[config.mk]
export PLATFORM = asap7
export DESIGN_NAME = alu_cmd_driver
export DESIGN_NICKNAME = d
export VERILOG_FILES = /design/src/rtl/alu_cmd_driver_pkg.sv /design/src/rtl/alu_cmd_fifo.sv /design/src/rtl/alu_cmd_driver.sv
export SDC_FILE = /design/constraint.sdc
export NUM_CORES = 1
export LEC_CHECK = 0
export BUFFER_PORTS_ARGS = -buffer_cell BUFx2_ASAP7_75t_R
export CORE_ASPECT_RATIO = 0.9
export CORE_UTILIZATION = 60
export CORNER = TC
export CTS_CLUSTER_DIAMETER = 30
export DETAILED_ROUTE_END_ITERATION = 10
export PLACE_DENSITY = 0.91
export SLEW_MARGIN = 15
export SYNTH_ARGS = -nofsm -noshare
export SYNTH_HDL_FRONTEND = slang
export SYNTH_SLANG_ARGS = --single-unit
[constraint.sdc]
# times in ps, capacitances in fF
create_clock -name clk -period 470 [get_ports clk]
set_input_delay 0 -clock clk [delete_from_list [all_inputs] [get_ports clk]]
set_output_delay 0 -clock clk [all_outputs]
set_load 2 [all_outputs]
[src/rtl/alu_cmd_driver_pkg.sv]
// Shared types for the ALU command driver: command record, FSM states
// and opcode field widths.
package alu_cmd_driver_pkg;

    localparam int A_OP_W = 3;
    localparam int B_OP_W = 2;

    // Operand width carried in the buffered command record. The driver's
    // IN_WIDTH is expected to match this value; widen it here to support
    // wider operands.
    localparam int CMD_IN_W = 5;

    typedef struct packed {
        logic signed [CMD_IN_W-1:0] a;
        logic signed [CMD_IN_W-1:0] b;
        logic                       a_en;
        logic                       b_en;
        logic [A_OP_W-1:0]          a_op;
        logic [B_OP_W-1:0]          b_op;
    } alu_cmd_t;

    typedef enum logic [1:0] {
        ST_IDLE  = 2'd0,
        ST_ISSUE = 2'd1,
        ST_WAIT  = 2'd2,
        ST_HOLD  = 2'd3
    } drv_state_e;

endpackage

[src/rtl/alu_cmd_fifo.sv]
// Synchronous command FIFO. Pointers carry one extra wrap bit so that
// full and empty are distinguished without a separate counter.
module alu_cmd_fifo
    import alu_cmd_driver_pkg::*;
#(
    parameter int DEPTH = 4
) (
    input  logic     clk,
    input  logic     rst,
    input  logic     push,
    input  logic     pop,
    input  alu_cmd_t din,
    output alu_cmd_t head,
    output logic     full,
    output logic     empty
);

    localparam int PW = $clog2(DEPTH);

    alu_cmd_t       mem [DEPTH];
    logic [PW:0]    wr_ptr;
    logic [PW:0]    rd_ptr;

    assign empty = (wr_ptr == rd_ptr);
    assign full  = (wr_ptr[PW] != rd_ptr[PW]) && (wr_ptr[PW-1:0] == rd_ptr[PW-1:0]);
    assign head  = mem[rd_ptr[PW-1:0]];

    // Pointer update; a push is refused when full, a pop when empty.
    always_ff @(posedge clk) begin
        if (rst) begin
            wr_ptr <= '0;
            rd_ptr <= '0;
        end else begin
            if (push && !full) begin
                wr_ptr <= wr_ptr + (PW+1)'(1);
            end
            if (pop && !empty) begin
                rd_ptr <= rd_ptr + (PW+1)'(1);
            end
        end
    end

    // Storage write; contents need no reset because empty gates every read.
    always_ff @(posedge clk) begin
        if (push && !full) begin
            mem[wr_ptr[PW-1:0]] <= din;
        end
    end

endmodule

[src/rtl/alu_cmd_driver.sv]
// Initiator side of the ALU operand/opcode interface. Commands are buffered,
// issued one at a time as a single-cycle ALU_en pulse, and the result is
// captured after a fixed ALU latency and returned on a valid/ready stream.
//
// Handshakes: a transfer happens on a rising edge where valid and ready are
// both high; valid, once raised, holds its payload stable until that edge.
//
// Optional feature macro: ALU_CMD_DRIVER_BYPASS_EN -- an idle driver with an
// empty FIFO issues an accepted command on the accept edge itself.
module alu_cmd_driver
    import alu_cmd_driver_pkg::*;
#(
    parameter int IN_WIDTH    = 5,
    parameter int OUT_WIDTH   = 6,
    parameter int FIFO_DEPTH  = 4,
    parameter int ALU_LATENCY = 1
) (
    input  logic                        clk,
    input  logic                        rst,
    input  logic                        cmd_valid,
    output logic                        cmd_ready,
    input  logic signed [IN_WIDTH-1:0]  cmd_a,
    input  logic signed [IN_WIDTH-1:0]  cmd_b,
    input  logic                        cmd_a_en,
    input  logic                        cmd_b_en,
    input  logic [A_OP_W-1:0]           cmd_a_op,
    input  logic [B_OP_W-1:0]           cmd_b_op,
    output logic signed [IN_WIDTH-1:0]  A,
    output logic signed [IN_WIDTH-1:0]  B,
    output logic                        a_en,
    output logic                        b_en,
    output logic [A_OP_W-1:0]           a_op,
    output logic [B_OP_W-1:0]           b_op,
    output logic                        ALU_en,
    input  logic [OUT_WIDTH-1:0]        C,
    output logic                        rsp_valid,
    input  logic                        rsp_ready,
    output logic [OUT_WIDTH-1:0]        rsp_c,
    output logic                        busy
);

    localparam int CNT_W = (ALU_LATENCY > 1) ? $clog2(ALU_LATENCY) : 1;

    drv_state_e          state_q, state_d;
    logic [CNT_W-1:0]    cnt_q, cnt_d;
    alu_cmd_t            cmd_in, head, op_q;
    logic                fifo_full, fifo_empty;
    logic                cmd_fire, fifo_push, fifo_pop;
    logic                load_head, load_bypass, capture;
    logic                alu_en_q, rsp_valid_q;
    logic [OUT_WIDTH-1:0] rsp_c_q;

    assign cmd_ready = !fifo_full && !rst;
    assign cmd_fire  = cmd_valid && cmd_ready;
    assign busy      = !fifo_empty || (state_q != ST_IDLE);

    // Pack the incoming command fields into the buffered record.
    always_comb begin
        cmd_in      = '0;
        cmd_in.a    = CMD_IN_W'(cmd_a);
        cmd_in.b    = CMD_IN_W'(cmd_b);
        cmd_in.a_en = cmd_a_en;
        cmd_in.b_en = cmd_b_en;
        cmd_in.a_op = cmd_a_op;
        cmd_in.b_op = cmd_b_op;
    end

    alu_cmd_fifo #(
        .DEPTH (FIFO_DEPTH)
    ) u_fifo (
        .clk   (clk),
        .rst   (rst),
        .push  (fifo_push),
        .pop   (fifo_pop),
        .din   (cmd_in),
        .head  (head),
        .full  (fifo_full),
        .empty (fifo_empty)
    );

    // Next-state, latency counter and datapath strobes.
    always_comb begin
        state_d     = state_q;
        cnt_d       = cnt_q;
        fifo_push   = cmd_fire;
        fifo_pop    = 1'b0;
        load_head   = 1'b0;
        load_bypass = 1'b0;
        capture     = 1'b0;
        case (state_q)
            ST_IDLE: begin
                if (!fifo_empty) begin
                    fifo_pop  = 1'b1;
                    load_head = 1'b1;
                    state_d   = ST_ISSUE;
                end
`ifdef ALU_CMD_DRIVER_BYPASS_EN
                else if (cmd_fire) begin
                    fifo_push   = 1'b0;
                    load_bypass = 1'b1;
                    state_d     = ST_ISSUE;
                end
`endif
            end
            ST_ISSUE: begin
                cnt_d   = CNT_W'(ALU_LATENCY - 1);
                state_d = ST_WAIT;
            end
            ST_WAIT: begin
                if (cnt_q == '0) begin
                    capture = 1'b1;
                    state_d = ST_HOLD;
                end else begin
                    cnt_d = cnt_q - CNT_W'(1);
                end
            end
            ST_HOLD: begin
                if (rsp_ready) begin
                    if (!fifo_empty) begin
                        fifo_pop  = 1'b1;
                        load_head = 1'b1;
                        state_d   = ST_ISSUE;
                    end else begin
                        state_d = ST_IDLE;
                    end
                end
            end
            default: state_d = ST_IDLE;
        endcase
    end

    // State register and registered ALU / response outputs.
    always_ff @(posedge clk) begin
        if (rst) begin
            state_q     <= ST_IDLE;
            cnt_q       <= '0;
            op_q        <= '0;
            alu_en_q    <= 1'b0;
            rsp_valid_q <= 1'b0;
            rsp_c_q     <= '0;
        end else begin
            state_q  <= state_d;
            cnt_q    <= cnt_d;
            alu_en_q <= load_head || load_bypass;
            if (load_head) begin
                op_q <= head;
            end else if (load_bypass) begin
                op_q <= cmd_in;
            end
            if (capture) begin
                rsp_c_q     <= C;
                rsp_valid_q <= 1'b1;
            end else if (rsp_valid_q && rsp_ready) begin
                rsp_valid_q <= 1'b0;
            end
        end
    end

    assign A         = IN_WIDTH'(op_q.a);
    assign B         = IN_WIDTH'(op_q.b);
    assign a_en      = op_q.a_en;
    assign b_en      = op_q.b_en;
    assign a_op      = op_q.a_op;
    assign b_op      = op_q.b_op;
    assign ALU_en    = alu_en_q;
    assign rsp_valid = rsp_valid_q;
    assign rsp_c     = rsp_c_q;

endmodule

Yosys cells after proc, flatten, opt, wreduce, memory -nomap -nowiden
Memories as Yosys holds them, arrays and structs flattened. A register that Yosys moved wholly into a read port is not among the register bits.
Index checks and enable logic that the tools add are counted.
{"block": "totals", "ff_bits": 17, "mem_bits_rw": 68, "out_inout_bits": 27, "wordCells": 51, "mem_count": 1}
{"block": "classes", "addsub": 3, "n_eq_ne": 9, "n_mux": 16, "n_reduce_logical": 15}
{"name": "u_fifo.mem", "depth": 4, "width": 17, "read_ports": 1, "rd_clocked_by_memory_dff": 1, "wr": 1, "line_no": "alu_cmd_fifo.sv:20", "source": "alu_cmd_t mem [DEPTH];"}
{"operator": "two-way mux 1 bit", "count": 10}
{"operator": "one-hot mux 2 bit (4 select lines)", "count": 1}
{"operator": "adder 3 x 1 -> 3 bit (second input constant)", "count": 2}
{"operator": "logical AND 1 bit", "count": 6}
{"operator": "two-way mux 2 bit", "count": 3}
{"operator": "inequality test 2 bit (second input constant)", "count": 3}
{"operator": "nonzero test 2 bit", "count": 3}
{"operator": "equality test 2 bit (second input constant)", "count": 2}
{"operator": "one-hot mux 1 bit (2 select lines)", "count": 2}
{"operator": "equality test 3 bit", "count": 1}
{"operator": "logical NOT 1 bit", "count": 3}
{"operator": "AND reduction 3 bit", "count": 1}
{"operator": "equality test 2 x 1 -> 1 bit (second input constant)", "count": 1}
{"operator": "equality test 2 bit", "count": 1}
{"operator": "logical NOT 2 bit", "count": 1}
{"operator": "logical OR 1 bit", "count": 1}
{"operator": "inequality test 1 bit", "count": 1}
{"operator": "subtractor 1 bit (second input constant)", "count": 1}

Depth between registers and ports, before layout
Gate-level depths: netlist of the first run.
{"block": "logic_depth", "word_depth": 8, "depth_mapped": 9, "depth_no_buf": 5}

Modules after synthesis
From an unflattened synthesis of the first run, not the netlist that was laid out.
{"block": "hier_totals", "cells_unflattened": 550, "area_unflattened_um2": 69.576}
{"mod": "alu_cmd_fifo", "instances": 1, "cells_per_inst": 424, "area_per_inst_um2": 53.363, "seq_area_each_um2": 22.162}
{"mod": "alu_cmd_driver", "instances": 1, "cells_per_inst": 126, "area_per_inst_um2": 16.213, "seq_area_each_um2": 7.873}

Worst setup path before layout of the first run
OpenSTA, ideal clock, no wires.
{"block": "synth_timing", "path_type": "reg2reg", "start": "register u_fifo.wr_ptr[0]", "end": "memory u_fifo.mem[1][6] in the netlist's numbering", "setup_time_ps": 19.8, "t_arrival_ps": 253.7, "required_ps": 450.2, "slack_ps": 196.5, "stages_incl_launch_ff": 8, "period_less_slack_ps": 273.5, "path_cell_list": "DFFHQNx1 -> XOR2x2 -> OR3x1 -> BUFx6f -> AND4x1 -> BUFx6f -> BUFx3 -> AO21x1"}
{"block": "synth_via", "elab_chain_len": 8}
{"item": "start: declaration", "line_no": "alu_cmd_fifo.sv:21", "source": "logic [PW:0] wr_ptr;"}
{"item": "start signal: assignment", "line_no": "alu_cmd_fifo.sv:35", "source": "wr_ptr <= wr_ptr + (PW+1)'(1);"}
{"item": "equality test 2 bit", "line_no": "alu_cmd_fifo.sv:25", "source": "assign full = (wr_ptr[PW] != rd_ptr[PW]) && (wr_ptr[PW-1:0] == rd_ptr[PW-1:0]);"}
{"item": "logical AND 1 bit", "line_no": "alu_cmd_fifo.sv:25"}
{"item": "logical NOT 1 bit", "line_no": "alu_cmd_fifo.sv:45, alu_cmd_driver.sv:53"}
{"item": "logical AND 1 bit", "line_no": "alu_cmd_driver.sv:53", "source": "assign cmd_ready = !fifo_full && !rst;"}
{"item": "logical AND 1 bit", "line_no": "alu_cmd_driver.sv:54", "source": "assign cmd_fire = cmd_valid && cmd_ready;"}
{"item": "logical AND 1 bit", "line_no": "alu_cmd_fifo.sv:45", "source": "if (push && !full) begin"}
{"item": "two-way mux 1 bit", "line_no": "alu_cmd_fifo.sv:45"}
{"item": "two-way mux 1 bit (implied by the code)", "line_no": "alu_cmd_fifo.sv:46", "source": "mem[wr_ptr[PW-1:0]] <= din;"}
{"item": "end: declaration", "line_no": "alu_cmd_fifo.sv:20"}
Several ways; a longest one is shown, not always the timed one.

Worst setup path after layout of the first run
{"block": "layout_timing", "start": "register u_fifo.wr_ptr[0]", "end": "memory u_fifo.mem[2][3] in the netlist's numbering"}
Same word-level chain as after synthesis.

==> results of run 1 <==
==> power groups by stage <==
stage / Clock (mW) / Sequential, mW / Combinational [mW]
floorplan: 0 / 0.469 / 0.357
global placement: 0 / 0.476 / 0.401
detailed placement: 0 / 0.477 / 0.409
CTS: 0.170 / 0.466 / 0.440
global route: 0.177 / 0.471 / 0.463
finish: 0.170 / 0.466 / 0.442
==> cell families after synthesis <==
group	Yosys count	share of synthesized area [%]
simple gates	145	20.1
compound gates	143	22.8
buf+inv	102	10.5
flops	101	45.3
xor+xnor	5	1.26
==> metrics by stage <==
step           setup WS [ps]  instances
2_1_floorplan            197        496
3_3_place_gp             131        593
3_5_place_dp             126        593
4_1_cts                  105        705
5_1_grt                 92.6        705
6_report                 102        705
==> worst register-to-register path: stages (launching register included) <==
cell and delay (ps):
DFFHQNx1 76, XOR2x2 45, OR3x1 47, AND4x1 91
BUFx6f 49, NOR2x1 17, AO21x1 23, BUFx2 18
==> per-layer routing <==
layer | part of all wire (%) | vias up | GRT usage [%]
M3 | 51 | 200 | 20.6
M6 | 0 | 0 | 0
M5 | 2.0 | 0 | 1.97
M4 | 9.6 | 31 | 3.23
M2 | 38 | 2406 | 20.1
M7 | 0 | - | 0
M1 | - | 1891 | -
==> sequential cells by signal, summed over array words and instances, names as in the netlist <==
signal / cells
u_fifo.rd_ptr: 3
b_en: 1
state_q: 2
A: 5
ALU_en: 1
rsp_c: 6
u_fifo.mem: 68
a_en: 1
B: 5
rsp_valid: 1
b_op: 2
a_op: 3
u_fifo.wr_ptr: 3
==> placed cells by master (no fill, tap or decap), types with 2 or more instances in the layout <==
cell / netlist / routed
NOR2x1: 55 / 55
BUFx3: 6 / 6
AND2x2: 5 / 5
BUFx2: 17 / 152
OR3x1: 20 / 20
DFFHQNx1: 101 / 100
AND3x1: 2 / 2
NAND2x1: 53 / 53
INVx1: 67 / 67
BUFx4: 0 / 9
AO21x2: 16 / 16
OA21x2: 22 / 22
AND4x1: 5 / 5
XOR2x2: 2 / 2
OA211x2: 59 / 59
BUFx24: 0 / 2
XNOR2x2: 2 / 2
AO21x1: 45 / 45
==> worst paths after layout <==
| kind | slack [ps] | cells after the start | endpoint | start |
|---|---|---|---|---|
| hold / removal | 7 | 5 | state_q[0] | rsp_ready |
| hold reg to reg | 65 | 2 | u_fifo.mem[3][1] | u_fifo.mem[3][1] |
| setup reg to reg | 102 | 7 | u_fifo.mem[2][3] | u_fifo.wr_ptr[0] |
| setup / recovery | 102 | 7 | u_fifo.mem[2][3] | u_fifo.wr_ptr[0] |
==> area by class of cell <==
| type | instances | area (sq um) | area share, % |
|---|---|---|---|
| sequential | 101 | 29.5 | 38.3 |
| multi-input combinational | 293 | 28.7 | 37.3 |
| timing repair buffer | 156 | 11.5 | 15.0 |
| inverter | 67 | 2.93 | 3.81 |
| clock buffer | 15 | 2.13 | 2.77 |
| tap | 72 | 2.10 | 2.73 |
| clock inverter | 1 | 0.0729 | 0.0948 |
==> summary.md, run 1 <==
| Metric | Value |
|---|---|
| Status | `finished, final reports clean` |
| Unrepaired setup endpoints after global routing | `false` |
| H-tree depth | `3` |
| CTS sink count | `101` |
| Maximum capacitance violations | `0` |
| Total Neg Setup Slack | `0 ps` |
| Total track usage | `9.47%` |
| M2 wire length | `434 um` |
| Die Y | `11.9 um` |
| CP arrival | `431 ps` |
| Non-Filler Cell Area, Final | `76.9 sq um` |
| Worst path top cell family by delay | `simple AND/OR/NAND/NOR gates` |
| Hold Slack | `6.66 ps` |
| Post-Synthesis Cells | `496` |
| Final #Nets | `655` |
| P&R area growth vs syn | `18.3%` |
| Int Pwr | `0.741 mW` |
| Skew-Pair Late Insertion Delay | `65 ps` |
| Switching share of power | `31.1%` |
| Seq pwr share | `43.3%` |
| Final worst path period need | `368 ps` |
| Starting Density | `61.3%` |
| PostCTS Resize Cnt | `0` |
| WL M3 | `582 um` |
| Worst Max-Slew Pin Slew | `214 ps` |
| Iter 0 DRT Violations | `103` |
| Total wire length | `1150 um` |
| Mapped Nets | `523` |
| Bufs and invs on worst path | `2` |
| Clock Power Share | `15.7%` |
| Post-synth ARST share | `0%` |
| Avg Inst Size Synth | `0.131 sq um` |
| Combinational Power Share | `41.0%` |
| Share of cells above drive strength 1 | `44.5%` |
| First-pass DRT Iterations | `4` |
| Setup bufs post-CTS | `0` |
| WS Path Type | `register to register` |
| CTS tree | `built` |
| CTS Buf Count | `9` |
| Final cell utilization of the core | `72.6%` |
| Synth warn | `1` |
| Crit. End Element | `register` |
| P_leak | `65.3 nW` |
| Most frequent cell after synthesis | `DFFHQNx1` |
| Fin. Hold Viols | `0` |
| Rel. slew slack | `33.2%` |
| Hold Path Class | `input pin to register` |
| Critical path fanouts, max | `22` |
| Max stage delay on crit path | `91 ps` |
| Fmax | `2720 MHz` |
| Top cells by area, synth | `DFFHQNx1 (45%), OA211x2 (11%), NOR2x1 (7.4%), NAND2x1 (7.1%), AO21x1 (6.1%)` |
| Post-synth top cells | `DFFHQNx1 (101), INVx1 (67), OA211x2 (59)` |
| Worst Path Required | `533 ps` |
| Vias in the first global route | `4343` |
| Most used DFF post-synth | `DFFHQNx1` |
| Synth unique cells | `26` |
| Crit start category | `register` |
| Floorplan row count | `36` |
| Slowest-stage cell, CP | `AND4x1` |
| CTS max path bufs | `2` |
| Ant diodes | `0` |
| Placed inst area | `67.7 sq um` |
| Final setup violation count | `0` |
| CTS clk-pin slew, worst paths | `27 ps` |
| Via count | `4528` |
| Post-synth top area share | `45.3%` |
| Cell Area, Synth | `65.0 sq um` |
| IO buf count | `53` |
| DRC Markers | `0` |
| Root buf cell | `BUFx4` |
| Io pins | `54` |
| Vias per cell | `6.42` |
| Largest net degree at the start of global routing | `71` |
| Post-synthesis sequential area ratio | `45.3%` |
| Hold_buf cts | `96` |
| Area of the die | `154 sq um` |
| Die Wd | `13.0 um` |
| Post-synthesis register bit count | `101` |
| Cell Pwr Density | `14000 nW/um^2` |
| M4 WL | `111 um` |
| Post-Route Skew | `4.12 ps` |
| ANT nets after route | `0` |
| Worst path cell trace | `XOR2x2 > OR3x1 > AND4x1 > BUFx6f > NOR2x1 > AO21x1 > BUFx2` |
| Yosys top cell by area | `DFFHQNx1` |
| Total power | `1.08 mW` |
| # fillers | `505` |
| GPL Wtd Cong | `0.530` |
| First-pass GRT wire length | `1900 um` |
| Core area | `106 sq um` |
| Fin. max-slew vios | `0` |
| Total gr overflow | `0` |
| Crit share post-route | `78.3%` |
| WL per Instance | `1.63 um` |
| Net Sw Power | `0.335 mW` |
| Worst VDD drop | `7.61 mV` |
| DPL Wire Length | `708 um` |
Note: power is estimated with default switching activity, not from simulation.
==> run 2: changes to the inputs <==
- CORE_UTILIZATION: 60 -> 53
- PLACE_DENSITY: 0.91 -> 0.86
- clock period: 470 -> 330 ps (I/O delays scaled with it)
==> summary.md, run 2 (same netlist as run 1, synthesis figures left out) <==
| Metric | Value |
|---|---|
| P_leak | `65.8 nW (was 65.3 nW)` |
| Hold Crit Start | `rsp_ready (unchanged)` |
| Floorplan row count | `38 (was 36)` |
| Root buf cell | `BUFx4 (unchanged)` |
| Reg2reg path depth | `7 (unchanged)` |
| Multi-input logic area | `28.7 sq um (unchanged)` |
| First-pass GRT wire length | `1940 um (was 1900 um)` |
| Fin. Hold Viols | `0 (unchanged)` |
| GPL Wtd Cong | `0.551 (was 0.530)` |
| Maximum capacitance violations | `0 (unchanged)` |
| Worst Path Required | `385 ps (was 533 ps)` |
| Most frequent cells in the layout | `BUFx2 (149), DFFHQNx1 (100), INVx1 (67) (was BUFx2 (152), DFFHQNx1 (100), INVx1 (67))` |
| Crit start category | `register (unchanged)` |
| Critical path fanouts, max | `32 (was 22)` |
| Crit share post-route | `95.4% (was 78.3%)` |
| RR Endpoint | `u_fifo.mem[1][12] (was u_fifo.mem[2][3])` |
| CTS clk-pin slew, worst paths | `29 ps (was 27 ps)` |
| Max reg flops | `68 (unchanged)` |
| Area of the die | `171 sq um (was 154 sq um)` |
| Cell Pwr Density | `19600 nW/um^2 (was 14000 nW/um^2)` |
| Final worst setup slack | `15.1 ps (was 102 ps)` |
| Share of cells above drive strength 1 | `44.7% (was 44.5%)` |
| P&R area growth vs syn | `18.7% (was 18.3%)` |
| Core area | `119 sq um (was 106 sq um)` |
| WS Path Type | `register to register (unchanged)` |
| Iter 0 DRT Violations | `112 (was 103)` |
| Total Neg Setup Slack | `0 ps (unchanged)` |
| Fmax | `3180 MHz (was 2720 MHz)` |
| DPL Wire Length | `696 um (was 708 um)` |
| IO buf count | `53 (unchanged)` |
| Largest net degree at the start of global routing | `71 (unchanged)` |
| Post-Route Skew | `4.92 ps (was 4.12 ps)` |
| Skew-Pair Late Insertion Delay | `67 ps (was 65 ps)` |
| PostCTS Resize Cnt | `0 (unchanged)` |
| Hold Path Class | `input pin to register (unchanged)` |
| # fillers | `578 (was 505)` |
| Final cell utilization of the core | `64.8% (was 72.6%)` |
| Rel. slew slack | `54.7% (was 33.2%)` |
| CTS sink count | `101 (unchanged)` |
| Unrepaired setup endpoints after global routing | `false (unchanged)` |
| Final worst path period need | `315 ps (was 368 ps)` |
| CP arrival | `369 ps (was 431 ps)` |
| Total wire length | `1150 um (about the same)` |
| Final #Nets | `658 (was 655)` |
| Worst r2r src | `u_fifo.wr_ptr[2] (was u_fifo.wr_ptr[0])` |
| Ant diodes | `0 (unchanged)` |
| ANT nets after route | `0 (unchanged)` |
| Final setup violation count | `0 (unchanged)` |
| Hold-critical path endpoint | `state_q[0] (unchanged)` |
| Status | `finished, final reports clean (unchanged)` |
| Vias in the first global route | `4445 (was 4343)` |
| CTS Buf Count | `9 (unchanged)` |
| WL per Instance | `1.61 um (was 1.63 um)` |
| CTS max path bufs | `2 (unchanged)` |
| Fin. max-slew vios | `0 (unchanged)` |
| Vias per cell | `6.38 (was 6.42)` |
| Die Wd | `13.7 um (was 13.0 um)` |
| Dpl ws | `37.1 ps (was 126 ps)` |
| Worst VDD drop | `5.51 mV (was 7.61 mV)` |
| Total gr overflow | `0 (unchanged)` |
| DRC Markers | `0 (unchanged)` |
| Starting Density | `54.6% (was 61.3%)` |
| WHS Path Cells | `5 (unchanged)` |
| FF-to-FF setup slack | `15 ps (was 102 ps)` |
| H-tree depth | `3 (unchanged)` |
| Worst Max-Slew Pin Slew | `145 ps (was 214 ps)` |
| Die Y | `12.5 um (was 11.9 um)` |
| Most common cell after layout, fill and taps aside | `BUFx2 (unchanged)` |
| Io pins | `54 (unchanged)` |
| Total track usage | `8.75% (was 9.47%)` |
| Register Area | `29.5 sq um (unchanged)` |
| CTS tree | `built (unchanged)` |
| Crit. End Element | `register (unchanged)` |
| Hold Slack | `3.61 ps (was 6.66 ps)` |
| Via count | `4534 (was 4528)` |
| First-pass DRT Iterations | `4 (unchanged)` |
==> run 2: changes by cell type in the layout (fill, tap and decap cells not counted) <==
cell	change
BUFx4f	-1
BUFx2	-3
BUFx10	+1
INVx3	+2
BUFx24	-1
INVx6	+1
BUFx6f	+3
==> run 2: metal layers <==
layer  GRT usage, %  routed length, um  vias up
M3             18.5                562      207
M1                -                  -     1896
M6                0                  0        0
M4             3.28                116       32
M7                0                  0        -
M2             18.6                439     2399
M5             2.23                 28        0
==> run 2: final cells by class <==
class                      instances  area share [%]
timing repair buffer             159            15.5
multi-input combinational        293            37.2
inverter                          67            3.80
clock buffer                      11            2.02
tap                               76            2.87
clock inverter                     4           0.434
sequential                       101            38.2
==> run 2: metrics by stage <==
stage	std cells	total power, mW	instance area [sq um]
after floorplan	496	1.18	65.0
after global routing	711	1.56	77.2
after detailed placement	600	1.26	68.3
after CTS	711	1.51	77.2
final	711	1.51	77.2
after global placement	600	1.25	68.3
==> run 2: worst max-delay path by stage <==
stage,to,slack [ps],cells after the start,start
final,u_fifo.mem[1][12],15,7,u_fifo.wr_ptr[2]
after global routing,u_fifo.mem[1][12],8,7,u_fifo.wr_ptr[2]
after CTS,u_fifo.mem[2][11],22,7,u_fifo.wr_ptr[2]
after detailed placement,u_fifo.mem[1][6],37,6,u_fifo.wr_ptr[2]
after global placement,B[3],41,5,u_fifo.rd_ptr[0]
after floorplan,u_fifo.mem[1][6],57,7,u_fifo.wr_ptr[0]
==> run 2: power by group <==
group          internal, mW  switching [mW]
clock                0.0980           0.120
sequential            0.583          0.0785
combinational         0.351           0.280
total                  1.03           0.479
==> run 2: what timing repair did <==
action                    CTS  global route
setup buffers               0             0
hold endpoints to repair   81             0
hold buffers               96             0
==> run 2: worst max-delay path, stage by stage, from the launching register on <==
cell,delay (ps)
DFFHQNx1,70
XNOR2x2,42
OR3x1,55
AND4x1,39
BUFx6f,34
NOR2x1,16
AO21x1,18
BUFx2,18
==> run 3: changes to the inputs <==
- REMOVE_ABC_BUFFERS: default -> 1
==> summary.md, run 3 (same netlist as run 1, synthesis figures left out) <==
| Metric | Value |
|---|---|
| Status | `finished, final reports clean (unchanged)` |
| Die Y | `12.5 um (unchanged)` |
| GPL Wtd Cong | `0.531 (was 0.551)` |
| Crit start category | `register (unchanged)` |
| Crit path launch | `u_fifo.wr_ptr[1] (was u_fifo.wr_ptr[2])` |
| CTS clk-pin slew, worst paths | `29 ps (about the same)` |
| Most common cell after layout, fill and taps aside | `BUFx2 (unchanged)` |
| ANT nets after route | `0 (unchanged)` |
| Worst Path Required | `385 ps (about the same)` |
| Root buf cell | `BUFx4 (unchanged)` |
| WL M3 | `581 um (was 562 um)` |
| Cell Pwr Density | `19300 nW/um^2 (was 19600 nW/um^2)` |
| CTS Buf Count | `9 (unchanged)` |
| Max stage delay on crit path | `79 ps (was 70 ps)` |
| Io pins | `54 (unchanged)` |
| Final #Nets | `660 (was 658)` |
| Non-filler cells, final | `713 (was 711)` |
| Floorplan row count | `38 (unchanged)` |
| Hold Crit Start | `rsp_ready (unchanged)` |
| CTS max path bufs | `2 (unchanged)` |
| Final worst path period need | `312 ps (was 315 ps)` |
| Via count | `4617 (was 4534)` |
| Crit share post-route | `94.6% (was 95.4%)` |
| IO buf count | `53 (unchanged)` |
| M4 WL | `125 um (was 116 um)` |
| Worst VDD drop | `5.39 mV (was 5.51 mV)` |
| Starting Density | `54.6% (unchanged)` |
| Ant diodes | `0 (unchanged)` |
| Final setup violation count | `0 (unchanged)` |
| Maximum capacitance violations | `0 (unchanged)` |
| Post-Route Skew | `4.47 ps (was 4.92 ps)` |
| Share of cells above drive strength 1 | `45.1% (was 44.7%)` |
| Bufs and invs on worst path | `2 (unchanged)` |
| Total wire length | `1180 um (was 1150 um)` |
| First-pass DRT Iterations | `4 (unchanged)` |
| Unrepaired setup endpoints after global routing | `false (unchanged)` |
| Core area | `119 sq um (unchanged)` |
| Fin. max-slew vios | `0 (unchanged)` |
| M2 wire length | `451 um (was 439 um)` |
| Reg2reg path depth | `7 (unchanged)` |
| Crit. End Element | `register (unchanged)` |
| CP arrival | `367 ps (was 369 ps)` |
| P&R area growth vs syn | `18.4% (was 18.7%)` |
| DRC Markers | `0 (unchanged)` |
| Iter 0 DRT Violations | `97 (was 112)` |
| Worst path depth | `7 (unchanged)` |
| Total track usage | `8.86% (was 8.75%)` |
| Final cell utilization of the core | `64.6% (was 64.8%)` |
| # fillers | `563 (was 578)` |
| Fin. Hold Viols | `0 (unchanged)` |
| Total power | `1.49 mW (was 1.51 mW)` |
| WHS Path Cells | `5 (unchanged)` |
| H-tree depth | `3 (unchanged)` |
| Worst path top cell family by delay | `simple AND/OR/NAND/NOR gates (unchanged)` |
| Vias in the first global route | `4348 (was 4445)` |
| Fmax | `3200 MHz (was 3180 MHz)` |
| Skew-Pair Late Insertion Delay | `66 ps (was 67 ps)` |
| Setup bufs post-CTS | `0 (unchanged)` |
| WL per Instance | `1.65 um (was 1.61 um)` |
| Die Wd | `13.7 um (unchanged)` |
| Worst path cell trace | `XOR2x1 > OR3x2 > AND4x1 > BUFx3 > NOR2x1 > AO21x2 > BUFx2 (was XNOR2x2 > OR3x1 > AND4x1 > BUFx6f > NOR2x1 > AO21x1 > BUFx2)` |
| P_leak | `65.5 nW (was 65.8 nW)` |
| Largest net degree at the start of global routing | `71 (unchanged)` |
| Slowest-stage cell, CP | `DFFHQNx1 (unchanged)` |
| Placed Cells | `602 (was 600)` |
| Total gr overflow | `0 (unchanged)` |
| Max reg flops | `68 (unchanged)` |
| Most frequent cells in the layout | `BUFx2 (149), DFFHQNx1 (100), INVx1 (67) (unchanged)` |
| Hold Path Class | `input pin to register (unchanged)` |
| Worst Max-Slew Pin Slew | `185 ps (was 145 ps)` |
| Critical path fanouts, max | `23 (was 32)` |
| CTS sink count | `101 (unchanged)` |
| Vias per cell | `6.48 (was 6.38)` |
| DPL Wire Length | `707 um (was 696 um)` |
| Worst r2r src | `u_fifo.wr_ptr[1] (was u_fifo.wr_ptr[2])` |
| First-pass GRT wire length | `1950 um (was 1940 um)` |
| WS Path Type | `register to register (unchanged)` |
| CTS tree | `built (unchanged)` |
| Area of the die | `171 sq um (unchanged)` |
| Rel. slew slack | `42.3% (was 54.7%)` |
## run 3: area by class of cell
type | count | area (sq um) | share of cell area (%)
clock buffers | 10 | 1.12 | 1.46
repair buffers | 161 | 12.1 | 15.7
flip-flops and latches | 101 | 29.5 | 38.3
inverters | 67 | 2.93 | 3.81
multi-input cells | 293 | 28.7 | 37.3
clock inverters | 5 | 0.423 | 0.549
well taps | 76 | 2.22 | 2.88
## run 3: worst reg2reg max path: stages, from the launching register on
cell      delay [ps]
DFFHQNx1          79
XOR2x1            36
OR3x2             54
AND4x1            31
BUFx3             39
NOR2x1            26
AO21x2            20
BUFx2             17
## run 3: final timing paths
| path | to | slack [ps] |
|---|---|---|
| setup reg to reg | u_fifo.mem[1][15] | 18 |
| hold reg to reg | u_fifo.mem[3][8] | 65 |
| setup / recovery | u_fifo.mem[1][15] | 18 |
| hold / removal | state_q[0] | 5 |
## run 3: repair_timing
action | in CTS | in global routing
resized for setup | 0 | 1
setup endpoints to repair | 0 | 3
hold buffers | 96 | 0
endpoints found under the hold margin | 81 | 0
## run 3: routing by layer
layer | global-route usage, % | vias to the layer above | part of all wire [%]
M1 | - | 1899 | -
M2 | 19.7 | 2430 | 38
M3 | 18.5 | 260 | 49
M4 | 3.19 | 28 | 11
M5 | 1.60 | 0 | 1.8
M6 | 0 | 0 | 0
M7 | 0 | - | 0
## run 3: through the flow
| step | TNS [ps] | cell area, sq um | hold slack [ps] | setup WS (ps) |
|---|---|---|---|---|
| after detailed placement | 0 | 68.4 | 24.6 | 23.4 |
| after CTS | 0 | 77.0 | 3.01 | 4.94 |
| final | 0 | 77.0 | 4.65 | 17.9 |
| after global routing | 0 | 77.0 | 2.56 | 10.8 |
| after floorplan | -19948 | 61.1 | -3.13 | -259 |
| after global placement | 0 | 68.4 | 23.8 | 30.8 |
## run 3: where the power goes
group	switching, mW	internal (mW)	total, mW
Sequential	0.0790	0.583	0.662
Combinational	0.282	0.352	0.635
Clock	0.121	0.0698	0.191
